### src/rtl/glyph_pkg.sv
// Shared definitions for the glyph ROM and its clients.
//   - GLYPH_AW / GLYPH_DW : glyph ROM address and row-word widths.
//   - CHAR_* : base row address of each glyph (16 rows per glyph).
//   - req_idx_t : requester index, wide enough for up to MAX_NREQ requesters.
//   - next_idx() : round-robin successor of a requester index.
package glyph_pkg;

  localparam int GLYPH_AW = 10;
  localparam int GLYPH_DW = 32;

  localparam int CHAR_WIDTH  = 32;  // pixels per row word
  localparam int CHAR_HEIGHT = 16;  // rows per glyph

  localparam logic [GLYPH_AW-1:0] CHAR_0 = 10'h000;
  localparam logic [GLYPH_AW-1:0] CHAR_1 = 10'h010;
  localparam logic [GLYPH_AW-1:0] CHAR_2 = 10'h020;
  localparam logic [GLYPH_AW-1:0] CHAR_3 = 10'h030;
  localparam logic [GLYPH_AW-1:0] CHAR_4 = 10'h040;
  localparam logic [GLYPH_AW-1:0] CHAR_5 = 10'h050;
  localparam logic [GLYPH_AW-1:0] CHAR_6 = 10'h060;
  localparam logic [GLYPH_AW-1:0] CHAR_7 = 10'h070;
  localparam logic [GLYPH_AW-1:0] CHAR_8 = 10'h080;
  localparam logic [GLYPH_AW-1:0] CHAR_9 = 10'h090;
  localparam logic [GLYPH_AW-1:0] CHAR_a = 10'h0A0;

  localparam int MAX_NREQ  = 8;
  localparam int REQ_IDX_W = 3;

  typedef logic [REQ_IDX_W-1:0] req_idx_t;

  // Successor of i in a ring of n requesters (n-1 wraps to 0).
  function automatic req_idx_t next_idx(input req_idx_t i, input int unsigned n);
    return (32'(i) == n - 1) ? '0 : i + 1'b1;
  endfunction

endpackage

### src/rtl/rr_pick.sv
// Combinational round-robin picker.
// Finds the first asserted request at index ptr, ptr+1, ... wrapping
// modulo NREQ.
//   req    : request vector
//   ptr    : highest-priority index this cycle
//   onehot : one-hot of the chosen requester (0 when none)
//   idx    : index of the chosen requester (0 when none)
//   any    : at least one request asserted
module rr_pick
  import glyph_pkg::*;
#(
  parameter int NREQ = 4
) (
  input  logic [NREQ-1:0] req,
  input  req_idx_t        ptr,
  output logic [NREQ-1:0] onehot,
  output req_idx_t        idx,
  output logic            any
);

  // Two passes avoid a modulo index: first the indices at or above ptr,
  // then the ones below it that the wrap brings round.
  always_comb begin
    // NOTE: every output gets a default before any conditional write, so no
    // path leaves a value unassigned and no latch is inferred.
    onehot = '0;
    idx    = '0;
    any    = 1'b0;
    for (int i = 0; i < NREQ; i++) begin
      if (!any && req[i] && (i >= int'(ptr))) begin
        any       = 1'b1;
        idx       = req_idx_t'(i);
        onehot[i] = 1'b1;
      end
    end
    for (int i = 0; i < NREQ; i++) begin
      if (!any && req[i] && (i < int'(ptr))) begin
        any       = 1'b1;
        idx       = req_idx_t'(i);
        onehot[i] = 1'b1;
      end
    end
  end

endmodule

### src/rtl/glyph_rom_arbiter.sv
// Round-robin arbiter sharing one synchronous glyph ROM among NREQ text
// renderers. One grant per cycle; the ROM word comes back to the granted
// requester a fixed RD_LAT+1 edges after its grant, in grant order.
//
// Ports:
//   clk       : pixel clock
//   rst       : asynchronous reset, active low
//   req       : per-requester read request, held until granted
//   req_adr   : packed addresses, slot i at [i*AW +: AW]
//   req_lock  : (GLYPH_ARB_LOCK_EN only) ask to keep the grant next cycle
//   gnt       : registered one-hot grant
//   rom_adr   : registered ROM address
//   rom_data  : ROM read data, valid RD_LAT edges after rom_adr
//   rsp_valid : one-cycle one-hot pulse marking rsp_data's owner
//   rsp_data  : registered copy of rom_data
//
// Build option GLYPH_ARB_LOCK_EN: adds req_lock and MAX_LOCK so a requester
// can hold the ROM for bursts of up to MAX_LOCK back-to-back grants.
module glyph_rom_arbiter
  import glyph_pkg::*;
#(
  parameter int NREQ   = 4,
  parameter int AW     = GLYPH_AW,
  parameter int DW     = GLYPH_DW,
  parameter int RD_LAT = 1
`ifdef GLYPH_ARB_LOCK_EN
  ,
  parameter int MAX_LOCK = 16
`endif
) (
  input  logic             clk,
  input  logic             rst,
  input  logic [NREQ-1:0]  req,
  input  logic [NREQ*AW-1:0] req_adr,
`ifdef GLYPH_ARB_LOCK_EN
  input  logic [NREQ-1:0]  req_lock,
`endif
  output logic [NREQ-1:0]  gnt,
  output logic [AW-1:0]    rom_adr,
  input  logic [DW-1:0]    rom_data,
  output logic [NREQ-1:0]  rsp_valid,
  output logic [DW-1:0]    rsp_data
);

  req_idx_t        ptr;
  req_idx_t        gnt_idx;   // index matching the registered gnt
  logic [NREQ-1:0] pick_oh;
  req_idx_t        pick_idx;
  logic            pick_any;

  logic [NREQ-1:0] sel_oh;
  req_idx_t        sel_idx;
  logic            sel_any;
  req_idx_t        ptr_next;
  logic [AW-1:0]   sel_adr;

  rr_pick #(.NREQ(NREQ)) u_pick (
    .req    (req),
    .ptr    (ptr),
    .onehot (pick_oh),
    .idx    (pick_idx),
    .any    (pick_any)
  );

`ifdef GLYPH_ARB_LOCK_EN
  localparam logic [4:0] MAX_LOCK_C = 5'(MAX_LOCK);

  logic [4:0] burst_cnt;  // consecutive grants held by the current owner
  logic       lock_hit;

  // gnt is one-hot of the current owner, so masking with it selects that
  // requester's req and req_lock.
  assign lock_hit = (|(gnt & req & req_lock)) && (burst_cnt < MAX_LOCK_C);

  always_ff @(posedge clk or negedge rst) begin
    if (!rst) begin
      burst_cnt <= '0;
    end else if (lock_hit) begin
      burst_cnt <= burst_cnt + 5'd1;
    end else if (pick_any) begin
      burst_cnt <= 5'd1;       // a fresh grant starts a new burst
    end else begin
      burst_cnt <= '0;
    end
  end
`endif

  always_comb begin
    sel_oh   = pick_oh;
    sel_idx  = pick_idx;
    sel_any  = pick_any;
    ptr_next = pick_any ? next_idx(pick_idx, NREQ) : ptr;
`ifdef GLYPH_ARB_LOCK_EN
    // Locked re-grant: keep the owner and leave ptr where it was.
    if (lock_hit) begin
      sel_oh   = gnt;
      sel_idx  = gnt_idx;
      sel_any  = 1'b1;
      ptr_next = ptr;
    end
`endif
    sel_adr = rom_adr;  // no grant: address holds
    for (int i = 0; i < NREQ; i++) begin
      if (sel_oh[i]) sel_adr = req_adr[i*AW +: AW];
    end
  end

  always_ff @(posedge clk or negedge rst) begin
    // NOTE: registered state uses non-blocking assignments so every flop
    // samples pre-edge values regardless of statement order.
    if (!rst) begin
      gnt     <= '0;
      rom_adr <= '0;
      ptr     <= '0;
      gnt_idx <= '0;
    end else begin
      gnt     <= sel_oh;
      rom_adr <= sel_adr;
      ptr     <= ptr_next;
      if (sel_any) gnt_idx <= sel_idx;
    end
  end

  // Delay pipe: stage 0 is loaded while rom_adr is being presented; the
  // last stage lines up with rom_data and is turned into the response.
  logic     pipe_v   [RD_LAT];
  req_idx_t pipe_idx [RD_LAT];

  always_ff @(posedge clk or negedge rst) begin
    if (!rst) begin
      // NOTE: the pipe array is reset element by element; an unreset valid
      // bit would fire a response for a grant from before reset.
      for (int i = 0; i < RD_LAT; i++) begin
        pipe_v[i]   <= 1'b0;
        pipe_idx[i] <= '0;
      end
      rsp_valid <= '0;
      rsp_data  <= '0;
    end else begin
      pipe_v[0]   <= |gnt;
      pipe_idx[0] <= gnt_idx;
      for (int i = 1; i < RD_LAT; i++) begin
        pipe_v[i]   <= pipe_v[i-1];
        pipe_idx[i] <= pipe_idx[i-1];
      end
      rsp_data <= rom_data;
      for (int i = 0; i < NREQ; i++) begin
        rsp_valid[i] <= pipe_v[RD_LAT-1] && (pipe_idx[RD_LAT-1] == req_idx_t'(i));
      end
    end
  end

endmodule

### config.mk
export PLATFORM = asap7
export DESIGN_NAME = glyph_rom_arbiter
export DESIGN_NICKNAME = d
export VERILOG_FILES = /design/src/rtl/glyph_pkg.sv /design/src/rtl/rr_pick.sv /design/src/rtl/glyph_rom_arbiter.sv
export SDC_FILE = /design/constraint.sdc
export NUM_CORES = 1
export LEC_CHECK = 0
export BUFFER_PORTS_ARGS = -buffer_cell BUFx2_ASAP7_75t_R
export CAP_MARGIN = 25
export CORE_MARGIN = 1.5
export CORE_UTILIZATION = 45
export CORNER = BC
export CTS_CLUSTER_DIAMETER = 15
export DETAILED_ROUTE_END_ITERATION = 10
export GPL_TIMING_DRIVEN = 0
export HOLD_SLACK_MARGIN = 3.0
export PLACE_DENSITY = 0.88
export SLEW_MARGIN = 10
export SYNTH_ARGS = -nofsm -noshare
export SYNTH_HDL_FRONTEND = slang
export SYNTH_SLANG_ARGS = --single-unit
### constraint.sdc
# times in ps, capacitances in fF
create_clock -name clk -period 400 [get_ports clk]
set_input_delay 20 -clock clk [delete_from_list [all_inputs] [get_ports clk]]
set_output_delay 20 -clock clk [all_outputs]
set_load 10 [all_outputs]
; Word level (Yosys, flattened, before mapping)
; Cells that the tools add are included.
[word_totals]
reg_bits = 60
input_bits = 78
elab_cells = 77
output_inout_bits = 50
[classes]
mux = 27
reduce_logical = 29
n_addsub = 1
magnitude_cmp = 8
eq_ne = 4
[ops]
columns = operator, n
row1 = $mux W10, 4
row2 = $logic_and A1 B1 Y1, 19
row3 = $mux W1, 16
row4 = $mux W2, 6
row5 = $eq A3 B2 Y1 const B, 3
row6 = $logic_not A1 Y1, 7
row7 = $ge A1 B3 Y1 const A, 2
row8 = $ge A2 B3 Y1 const A, 2
row9 = $lt A1 B3 Y1 const A, 2
row10 = $lt A2 B3 Y1 const A, 2
row11 = $reduce_bool A4 Y1, 1
row12 = $reduce_or A4 Y1, 1
row13 = $add A3 B1 Y3 const B, 1
row14 = $eq A3 B1 Y1 const B, 1
row15 = $logic_not A3 Y1, 1
row16 = $mux W3, 1

; Longest topological paths before layout
; Gate-level depths: netlist (run 1).
[logic_depth]
ltp_word = 33
depth_mapped = 8
mapped_depth_nobuf = 6

; By module
; From an unflattened synthesis (run 1), not the netlist that was laid out.
[unflattened]
cells_unflattened = 237
area_unflattened_um2 = 37.398
[by_module_without_submodules]
columns = module, area_per_inst_um2, instances, cells_each, seq_area_each_um2
row1 = glyph_rom_arbiter, 34.540, 1, 207, 22.745
row2 = rr_pick, 2.858, 1, 30, 0.000

; Worst setup path after synthesis (run 1)
; Ideal clock, no wire load.
[synth_timing]
path_type = register -> register
from = register ptr[1]
to = register rom_adr[2]
path_buffers = 1
t_arrival_ps = 162.0
setup_time_ps = 15.3
period_less_slack_ps = 177.3
stages_incl_launch_ff = 8
required_ps = 384.7
slack_ps = 222.7
path_cell_list = DFFASRHQNx1 INVx2 AO21x1 AO221x2 INVx3 BUFx12f AOI211x1 OAI21x1
[synth_between]
word_cells_on_any_way = 48
classes_between = order compare: 8 / mux: 17 / reduce/logical: 23
[synth_lines]
columns = item, line
row1 = start: declaration, glyph_rom_arbiter.sv:45  ; req_idx_t ptr;
row2 = start signal: assignment, glyph_rom_arbiter.sv:119  ; ptr <= ptr_next;
row3 = $ge A1 B3 Y1, rr_pick.sv:30  ; if (!any && req[i] && (i >= int'(ptr))) begin
row4 = $logic_and A1 B1 Y1, rr_pick.sv:30
row5 = $mux W1, rr_pick.sv:30
row6 = $logic_not A1 Y1, rr_pick.sv:30
row7 = $logic_and A1 B1 Y1 (2 in a row), rr_pick.sv:30
row8 = $mux W1, rr_pick.sv:30
row9 = $logic_not A1 Y1, rr_pick.sv:30
row10 = $logic_and A1 B1 Y1 (2 in a row), rr_pick.sv:30
row11 = [... 9 more ...], --
row12 = $logic_not A1 Y1, rr_pick.sv:37  ; if (!any && req[i] && (i < int'(ptr))) begin
row13 = $logic_and A1 B1 Y1 (2 in a row), rr_pick.sv:37
row14 = $mux W1, rr_pick.sv:37
row15 = $logic_not A1 Y1, rr_pick.sv:37
row16 = $logic_and A1 B1 Y1 (2 in a row), rr_pick.sv:37
row17 = $mux W1 *, rr_pick.sv:37
row18 = named net pick_oh[2], glyph_rom_arbiter.sv:47  ; logic [NREQ-1:0] pick_oh;
row19 = $mux W10 (2 in a row), glyph_rom_arbiter.sv:104  ; if (sel_oh[i]) sel_adr = req_adr[i*AW +: AW];
row20 = end signal: assignment, glyph_rom_arbiter.sv:118  ; rom_adr <= sel_adr;
row21 = end: declaration, glyph_rom_arbiter.sv:39  ; output logic [AW-1:0] rom_adr,
; Mark *: on every way through the listed nets, which the timed path passes. The rest lies on a longest branch.
; A chain may end at the register's enable or synchronous reset.

; Final worst setup path (run 1)
[layout_timing]
from = register ptr[1]
to = register rom_adr[3]
[layout_between]
elab_chain_cells = 32
word_cells_on_any_way = 48
classes_between = order compare: 8 / mux: 17 / reduce/logical: 23
[layout_rtl]
columns = item, line
row1 = $ge A1 B3 Y1, rr_pick.sv:30
row2 = $logic_and A1 B1 Y1, rr_pick.sv:30
row3 = $mux W1, rr_pick.sv:30
row4 = $logic_not A1 Y1, rr_pick.sv:30
row5 = $logic_and A1 B1 Y1 (2 in a row), rr_pick.sv:30
row6 = $mux W1, rr_pick.sv:30
row7 = $logic_not A1 Y1, rr_pick.sv:30
row8 = $logic_and A1 B1 Y1 (2 in a row), rr_pick.sv:30
row9 = [... 12 more ...], --
row10 = $mux W1, rr_pick.sv:37
row11 = $logic_not A1 Y1, rr_pick.sv:37
row12 = $logic_and A1 B1 Y1 (2 in a row), rr_pick.sv:37
row13 = $mux W1, rr_pick.sv:37
row14 = $logic_not A1 Y1, rr_pick.sv:37
row15 = $logic_and A1 B1 Y1 (2 in a row), rr_pick.sv:37
row16 = $mux W1, rr_pick.sv:37
row17 = $reduce_bool A4 Y1 (no source line) / $mux W10 (equally long branches), --
; Several ways; a longest one is shown, not always the timed one.

==> results of run 1 <==
==> power breakdown <==
part | switching, uW | leakage (uW) | internal [uW] | total (uW)
registers | 14.0 | 0.00668 | 210 | 224
logic | 183 | 0.0195 | 112 | 295
clock network | 85.6 | 0.00103 | 66.4 | 152
total | 283 | 0.0272 | 388 | 671
==> Yosys cell counts, types with 2 or more instances <==
master / instances
AND4x1: 11
BUFx3: 4
DFFASRHQNx1: 57
BUFx6f: 2
AOI22x1: 11
AO21x1: 4
INVx2: 2
BUFx4f: 2
BUFx2: 3
AOI211x1: 10
OAI21x1: 22
NAND2x1: 2
INVx3: 2
AND3x1: 4
INVx1: 59
AOI21x1: 2
==> worst max path at each step <==
stage / start / to / slack (ps) / cells after the start
floorplan: ptr[1] / rom_adr[2] / 223 / 7
global placement: ptr[1] / rom_adr[0] / 213 / 6
detailed placement: ptr[1] / rom_adr[8] / 209 / 6
CTS: ptr[1] / rom_adr[0] / 192 / 7
global route: ptr[1] / rom_adr[3] / 171 / 9
finish: ptr[1] / rom_adr[3] / 176 / 9
==> registers in the layout, summed over array words and instances, names as in the netlist <==
register   flops
ptr            2
rsp_valid      4
pipe_idx       2
rom_adr       10
rsp_data      32
gnt            4
gnt_idx        2
pipe_v         1
==> cells by family (layout without fill, tap and decap cells) <==
| family | count (synthesis) | after routing | synth area share (%) |
|---|---|---|---|
| buffers and inverters | 75 | 362 | 11.8 |
| other | 1 | 57 | 0.123 |
| AND/OR/NAND/NOR | 23 | 23 | 6.88 |
| AO/OA/AOI/OAI | 55 | 55 | 20.5 |
| flip-flops | 57 | 57 | 60.7 |
==> routing by layer <==
metal	part of all wire, %	track usage, %	up-vias	routed length [microns]
M7	0	0	-	0
M6	0	0	0	0
M5	5.0	4.42	0	63
M4	16	3.80	67	198
M3	51	20.3	368	639
M2	29	18.1	1859	362
M1	-	-	1290	-
==> per-stage QoR <==
step	util (%)	instance area, sq um	cells	hold WS, ps
6_report	79.9	61.1	618	3.47
5_1_grt	79.9	61.1	618	3.17
4_1_cts	75.7	57.9	574	-5.32
3_5_place_dp	64.2	49.1	457	21.1
3_3_place_gp	64.2	49.1	457	21.1
2_1_floorplan	-	38.1	267	3.10
==> what timing repair did <==
item	4_1_cts	5_1_grt
hold buffers	101	44
hold endpoints to repair	43	37
setup buffers	0	0
endpoints found under the setup margin	0	0
resized for setup	0	0
==> cells in the final DEF (no fill, tap or decap), types with 2 or more instances in the layout <==
master / n
AOI22x1: 11
INVx1: 59
AO21x1: 4
BUFx2: 284
AOI211x1: 10
OAI21x1: 22
INVx3: 5
INVx2: 2
BUFx4f: 2
AOI21x1: 2
AND4x1: 11
NAND2x1: 2
AND3x1: 4
TIEHIx1: 57
DFFASRHQNx1: 57
BUFx3: 4
BUFx6f: 2
==> worst max-delay path: cells and delay by family (launching register included) <==
kind                   cells  cell delay [ps]
buffers and inverters      5               86
DFF                        1               61
AOI/OAI and AO/OA          3               48
and+or+nand+nor            1               12
==> area by class of cell <==
| type | count | area share (%) |
|---|---|---|
| buffer | 12 | 2.22 |
| clock buffer | 12 | 1.86 |
| clock inverter | 4 | 0.501 |
| inverter | 63 | 4.65 |
| multi-input combinational | 78 | 16.0 |
| sequential | 57 | 35.4 |
| tap | 64 | 3.05 |
| tie | 57 | 4.08 |
| timing repair buffer | 271 | 32.3 |
==> flow_summary.json, run 1 <==
{
  "place_ws_ps": 209,
  "syn2layout_area_growth_pct": 71.7,
  "async_flop_share_pct": 100,
  "cap_violations": 0,
  "postRouteAntennaNets": 0,
  "viasPerCell": 5.80,
  "timing.final.crit_share_pct": 56.0,
  "nets": 627,
  "grt_start_max_net_pins": 58,
  "drive_gt1_share_pct": 56.1,
  "total_power_uw": 671,
  "cp-start-kind": "register",
  "cts_tree": "built",
  "min_period_ps": 224,
  "rsz0062_at_grt": "false",
  "p_per_area_nw_per_um2": 11000,
  "start_util_pct": 46.5,
  "layout_setup_ws_ps": 176,
  "skew_ps": 3.00,
  "synth_warnings": 1,
  "slew_headroom_pct": 38.5,
  "ys.flop_type": "DFFASRHQNx1",
  "syn_area_sq_um": 35.6,
  "yosys.area.top_type_share_pct": 60.7,
  "overflow": 0,
  "r2r_cells": 9,
  "dr.pass1.iters": 4,
  "ys_types": 30,
  "max_freq_mhz": 4460,
  "grt_pass1_wl_mm": 1.64,
  "cts_buffers": 9,
  "design.core.area_sq_um": 76.5,
  "yosys.area.top_type": "DFFASRHQNx1",
  "diodes": 0,
  "port_buffers": 126,
  "drt_wl_total_mm": 1.26,
  "crit_path_end_kind": "register",
  "grt_pass1_vias": 3191,
  "h-tree-depth": 3,
  "slew_viol_final": 0,
  "cts_sinks": 57,
  "post-dp-hpwl_microns": 726,
  "crit_arrival_ps": 256,
  "die_w_microns": 11.9,
  "yosys-top-cells-area": "DFFASRHQNx1 61%, INVx1 7.2%, OAI21x1 7.2%",
  "r2r_end": "rom_adr[3]",
  "regArea_sq_um": 21.6,
  "worst_slew_pin_slew_ps": 197,
  "worstPathCellList": "INVx2, OA211x2, BUFx3, NOR2x2, BUFx6f, OAI21x1, OAI21x1, BUFx2, BUFx2",
  "clock_path_buffers": 2,
  "drt_iter0_drc": 71,
  "fp.dieH_microns": 11.9,
  "ys_seq_elements": 57,
  "grtUsageTotal_pct": 9.53,
  "wl_per_cell_microns": 2.04,
  "hold_class": "input port to async pin",
  "crit_fanout": 10,
  "regToRegSetupSlack_ps": 176,
  "fin_tns_setup_ps": 0,
  "multi_input_area_sq_um": 9.75,
  "clk_pin_slew_worst_paths_ps": 25,
  "design.die.area_sq_um": 141,
  "worstSetupPathType": "register to register",
  "cpMaxStageDelayCell": "DFFASRHQNx1",
  "vias": 3584,
  "place.gp.congestion": 0.529,
  "fillCellCount": 322,
  "r2r_start": "ptr[1]",
  "drc": 0,
  "io-pin-count": 128,
  "hold_viol_final": 0,
  "cp_data_required_time_ps": 432,
  "clock-root-buffer": "BUFx2",
  "postSynthCellCount": 211,
  "setup-violations-final": 0,
  "fp-row-count": 32,
  "power_leakage_uw": 0.0272,
  "ys_seq_area_share_pct": 60.7,
  "insertion_delay_ps": 44,
  "cp_slowest_stage_delay_ps": 61,
  "ir_drop_uv": 3110,
  "outcome": "completed",
  "synth.avg_cell_area_sq_um": 0.169
}
Power figures use the tool's default switching activity.
==> run 2, diff against run 1 <==
Settings changed: ABC_AREA set to 1, PLACE_DENSITY 0.88 to 0.87.
Clock period 400 ps to 230 ps, I/O delays scaled along.
==> flow_summary.json, run 2 <==
{
  "cp_data_required_time_ps": 261,
  "syn_area_sq_um": 38.2,
  "yosys-top-cells-count": "72 x INVx1, 57 x DFFASRHQNx1, 32 x OAI21x1, 24 x NAND2x1, 14 x AOI21x1",
  "crit_path_end_kind": "register",
  "postSynthCellCount": 252,
  "rsz0062_at_grt": "true",
  "outcome": "completed",
  "nets": 732,
  "yosys.area.top_type": "DFFASRHQNx1",
  "syn2layout_area_growth_pct": 80.5,
  "grt_pass1_wl_mm": 1.68,
  "timing.final.crit_share_pct": 98.8,
  "start_util_pct": 46.7,
  "diodes": 0,
  "wl_per_cell_microns": 1.98,
  "design.die.area_sq_um": 149,
  "ys_seq_elements": 57,
  "postRouteAntennaNets": 0,
  "synth_xor_area_share_pct": 0,
  "min_period_ps": 227,
  "regMostFlops": "rsp_data",
  "crit_arrival_ps": 259,
  "die_w_microns": 12.2,
  "fp-row-count": 33,
  "overflow": 0,
  "cp-start-kind": "register",
  "dr.pass1.iters": 4,
  "setup-violations-final": 0,
  "yosys.area.top_type_share_pct": 56.5,
  "place.gp.congestion": 0.516,
  "cts_tree": "built",
  "p_per_area_nw_per_um2": 24100,
  "crit_fanout": 5,
  "insertion_delay_ps": 44,
  "design.core.area_sq_um": 81.8,
  "largest_reg_flops": 32,
  "skew_ps": 2.48,
  "drt_iter0_drc": 151,
  "synth.avg_cell_area_sq_um": 0.152,
  "grt_start_max_net_pins": 58,
  "synth_fa_ha_area_share_pct": 0,
  "layout_setup_ws_ps": 2.69,
  "placedCellCount": 501,
  "synth_comb_area_leader": "compound AO/OA/AOI/OAI gates",
  "ir_drop_uv": 7300,
  "clk_pin_slew_worst_paths_ps": 22,
  "io-pin-count": 128,
  "clock-root-buffer": "BUFx2",
  "synth_warnings": 1,
  "clock_path_buffers": 2,
  "timing.hold.ws_ps": 4.35,
  "synth_most_common_cell": "INVx1",
  "multi_input_area_sq_um": 12.3,
  "viasPerCell": 5.64,
  "fin_util_pct": 84.4,
  "synth_compound_gate_area_share_pct": 18.1,
  "async_flop_share_pct": 100,
  "fin_cells": 725,
  "hold_class": "input port to register",
  "max_freq_mhz": 4400,
  "cts_sinks": 57,
  "vias": 4087,
  "layout_commonest_cell": "BUFx2",
  "final_cell_mix": "338 x BUFx2, 72 x INVx1, 57 x DFFASRHQNx1, 57 x TIEHIx1, 32 x OAI21x1",
  "yosys-top-cells-area": "DFFASRHQNx1 57%, OAI21x1 9.8%, INVx1 8.2%",
  "cp_slowest_stage_delay_ps": 58,
  "worst_slew_pin_slew_ps": 185,
  "hold_viol_final": 0,
  "drc": 0,
  "ys_seq_area_share_pct": 56.5,
  "regArea_sq_um": 21.6,
  "reg_top3": "rsp_data: 32 flops, rom_adr: 10 flops",
  "cap_violations": 0,
  "worstSetupPathType": "register to register",
  "worstPathCellList": "BUFx3, OA21x2, NOR2x2, NAND3x2, NOR2x2, NAND2x2, BUFx6f, OA21x2, OAI21x1, NAND2x2",
  "fp.dieH_microns": 12.2,
  "ys.flop_type": "DFFASRHQNx1",
  "slew_headroom_pct": 42.3,
  "grt_pass1_vias": 3430,
  "h-tree-depth": 3,
  "synth_simple_gate_area_share_pct": 14.0,
  "place_ws_ps": 5.51,
  "fillCellCount": 297,
  "port_buffers": 127,
  "cts_buffers": 9,
  "slew_viol_final": 0,
  "drive_gt1_share_pct": 58.9,
  "power_leakage_uw": 0.0336,
  "ys_types": 25,
  "cpMaxStageDelayCell": "DFFASRHQNx1",
  "drt_wl_total_mm": 1.44,
  "post-dp-hpwl_microns": 727,
  "grtUsageTotal_pct": 8.88
}
[run 2: changes by cell type after synthesis, moves of 11 or more]
cell     previous run  this run
AOI22x1            11         0
OA21x2              1        12
AND4x1             11         0
AOI21x1             2        14
NAND2x1             2        24
INVx1              59        72
[run 2: final timing paths]
path	startpoint	to	slack, ps	cells past startpoint
max	ptr[1]	rom_adr[4]	3	10
min in group asynchronous	rst	rsp_data[13]	11	2
max in group asynchronous	rst	gnt[2]	180	2
min	req_adr[28]	rom_adr[8]	4	6
max reg2reg	ptr[1]	rom_adr[4]	3	10
min reg2reg	gnt_idx[1]	pipe_idx[1]	35	1
[run 2: cell type report]
cell class | instances | share of cell area [%]
well taps | 66 | 2.79
inverters | 75 | 4.84
plain buffers | 9 | 1.44
flip-flops and latches | 57 | 31.3
repair buffers | 335 | 35.6
tie cells | 57 | 3.61
clock buffers | 14 | 2.32
clock inverters | 2 | 0.275
multi-input cells | 110 | 17.8
[run 2: layer usage]
layer / share of wire (%) / wire [microns] / track usage, %
M7: 0 / 0 / 0
M6: 0 / 0 / 0
M5: 5.8 / 84 / 3.81
M4: 14 / 197 / 3.56
M3: 52 / 743 / 18.8
M2: 29 / 414 / 17.2
[run 2: report_power, final]
| group | switching (uW) | total, uW | internal (uW) |
|---|---|---|---|
| Combinational | 565 | 867 | 301 |
| Clock | 148 | 318 | 170 |
| Sequential | 42.5 | 481 | 438 |
[run 2: stage by stage]
step | total power (uW) | instance area [sq um] | TNS (ps)
2_1_floorplan | 1080 | 40.7 | 0
3_3_place_gp | 1220 | 51.9 | 0
3_5_place_dp | 1230 | 51.9 | 0
4_1_cts | 1580 | 61.3 | 0
5_1_grt | 1710 | 69.0 | -18.8
6_report | 1670 | 69.0 | 0
[run 2: cells by family (layout without fill, tap and decap cells)]
kind of cell,Yosys count,count (layout)
AOI/OAI and AO/OA,61,61
DFF,57,57
other,1,57
and+or+nand+nor,49,49
buffers and inverters,84,435
[run 2: worst max-delay path, delay by kind of cell (launching register included)]
kind | cells | cell delay (ps)
AO/OA/AOI/OAI | 3 | 50
AND/OR/NAND/NOR | 5 | 66
buffers and inverters | 2 | 36
flip-flops | 1 | 58
[run 2: what timing repair did]
action / CTS / global route
setup buffers: 0 / 8
resized for setup: 0 / 3
hold buffers: 105 / 94
setup endpoints to repair: 0 / 8
endpoints found under the hold margin: 45 / 45
==> run 3, diff against run 2 <==
Settings changed: CTS_BUF_LIST set to BUFx16f_ASAP7_75t_R.
==> flow_summary.json, run 3 (same netlist as run 2, synthesis figures left out) <==
{
  "drt_iter0_drc": 46,
  "worst_slew_pin_slew_ps": 197,
  "overflow": 0,
  "cp_slowest_stage_delay_ps": 55,
  "cts_tree": "built",
  "hold_depth": 5,
  "diodes": 0,
  "drc": 0,
  "reg_top3": "rsp_data: 32 flops, rom_adr: 10 flops",
  "wl_per_cell_microns": 1.89,
  "worstPathCellList": "BUFx3, OA21x2, NOR2x2, NAND3x2, NOR2x2, NAND2x2, BUFx3, OA21x2, OAI21x1, NAND2x2",
  "drt_wl_total_mm": 1.21,
  "r2r_start": "ptr[1]",
  "drive_gt1_share_pct": 52.4,
  "hold_class": "input port to register",
  "setup-violations-final": 0,
  "nets": 645,
  "skew_ps": 3.58,
  "cts_buffers": 9,
  "m3_usage_pct": 19.6,
  "outcome": "completed",
  "grt_pass1_vias": 3515,
  "io-pin-count": 128,
  "dr.pass1.iters": 4,
  "crit_buf_inv": 2,
  "ir_drop_uv": 14800,
  "path_depth": 10,
  "regToRegSetupSlack_ps": 4,
  "cp_top_family": "simple AND/OR/NAND/NOR gates",
  "fp.dieH_microns": 12.2,
  "grt_use_m4_pct": 3.59,
  "grt_pass1_wl_mm": 1.78,
  "grt_start_max_net_pins": 58,
  "clk_pin_slew_worst_paths_ps": 8,
  "fin_util_pct": 78.5,
  "cp-start-kind": "register",
  "place_ws_ps": 5.51,
  "power_leakage_uw": 0.0316,
  "start_util_pct": 46.7,
  "vias": 3538,
  "h-tree-depth": 3,
  "fin_tns_setup_ps": 0,
  "cp_data_required_time_ps": 251,
  "layout_commonest_cell": "BUFx2",
  "regMostFlops": "rsp_data",
  "postRouteAntennaNets": 0,
  "crit_arrival_ps": 247,
  "min_to": "rom_adr[7]",
  "layout_setup_ws_ps": 3.72,
  "design.die.area_sq_um": 149,
  "hold_viol_final": 0,
  "final_cell_mix": "241 x BUFx2, 73 x INVx1, 57 x DFFASRHQNx1, 57 x TIEHIx1, 32 x OAI21x1",
  "slew_viol_final": 0,
  "p_per_area_nw_per_um2": 29000,
  "grtUsageTotal_pct": 9.33,
  "hold_start": "req_adr[7]",
  "place.gp.congestion": 0.516,
  "design.core.area_sq_um": 81.8,
  "rsz0062_at_grt": "true",
  "max_freq_mhz": 4420,
  "clock_path_buffers": 2,
  "syn2layout_area_growth_pct": 67.9,
  "worstSetupPathType": "register to register",
  "crit_path_end_kind": "register",
  "r2r_cells": 10,
  "viasPerCell": 5.55,
  "r2r_end": "rom_adr[9]",
  "crit_fanout": 5,
  "cap_violations": 0,
  "fp-row-count": 33,
  "slew_headroom_pct": 38.5,
  "min_period_ps": 226,
  "gr-usage-m2_pct": 18.8,
  "largest_reg_flops": 32,
  "timing.final.crit_share_pct": 98.4,
  "die_w_microns": 12.2,
  "insertion_delay_ps": 36,
  "port_buffers": 127,
  "cts_sinks": 57,
  "cpMaxStageDelayCell": "DFFASRHQNx1",
  "clock-root-buffer": "BUFx16f",
  "fillCellCount": 339,
  "busiest_layer": "M3",
  "post-dp-hpwl_microns": 727
}
-- run 3: cell types whose count changed in the layout (fill, tap and decap cells not counted), moves of 3 or more --
cell and delta:
BUFx12 -3, BUFx16f +9, BUFx2 -97, INVx2 +4
-- run 3: worst min-delay path: stages --
cell     delay [ps]
BUFx2            11
OAI21x1           5
AOI21x1           7
OAI21x1          10
NAND2x2           5
-- run 3: layout make-up --
| type | count | area, sq um | area share (%) |
|---|---|---|---|
| tap | 66 | 1.92 | 3.00 |
| inverter | 75 | 3.34 | 5.20 |
| multi-input combinational | 110 | 12.3 | 19.1 |
| clock buffer | 9 | 2.89 | 4.50 |
| sequential | 57 | 21.6 | 33.7 |
| buffer | 9 | 0.991 | 1.54 |
| clock inverter | 7 | 0.467 | 0.727 |
| timing repair buffer | 248 | 18.2 | 28.4 |
| tie | 57 | 2.49 | 3.88 |
-- run 3: report_power, final --
| part | internal [uW] | switching, uW |
|---|---|---|
| clock network | 366 | 191 |
| registers | 444 | 40.7 |
| logic | 275 | 547 |
-- run 3: what timing repair did --
action / 4_1_cts / 5_1_grt
setup buffers: 0 / 8
hold endpoints to repair: 45 / 7
hold buffers: 104 / 8
gates resized for setup: 0 / 2
setup endpoints to repair: 0 / 8
-- run 3: worst max-delay path by stage --
stage / startpoint / to / slack, ps
after global placement: ptr[1] / rom_adr[8] / 7
after global routing: ptr[1] / rom_adr[4] / -3
after CTS: ptr[1] / rom_adr[8] / 1
final: ptr[1] / rom_adr[9] / 4
after detailed placement: ptr[1] / rom_adr[6] / 6
after floorplan: ptr[1] / rom_adr[3] / 19
-- run 3: metal layers --
layer | vias up | wire, microns | part of all wire, %
M5 | 0 | 64 | 5.3
M4 | 53 | 156 | 13
M3 | 294 | 603 | 50
M7 | - | 0 | 0
M2 | 1871 | 382 | 32
M6 | 0 | 0 | 0
M1 | 1320 | - | -
-- run 3: per-stage QoR --
stage | hold WS, ps | total power [uW] | area [sq um] | instances
2_1_floorplan | -5.40 | 1080 | 40.7 | 308
3_3_place_gp | 12.6 | 1220 | 51.9 | 501
3_5_place_dp | 12.6 | 1230 | 51.9 | 501
4_1_cts | 0.302 | 1820 | 62.8 | 621
5_1_grt | 3.46 | 1910 | 64.2 | 638
6_report | 2.48 | 1860 | 64.2 | 638
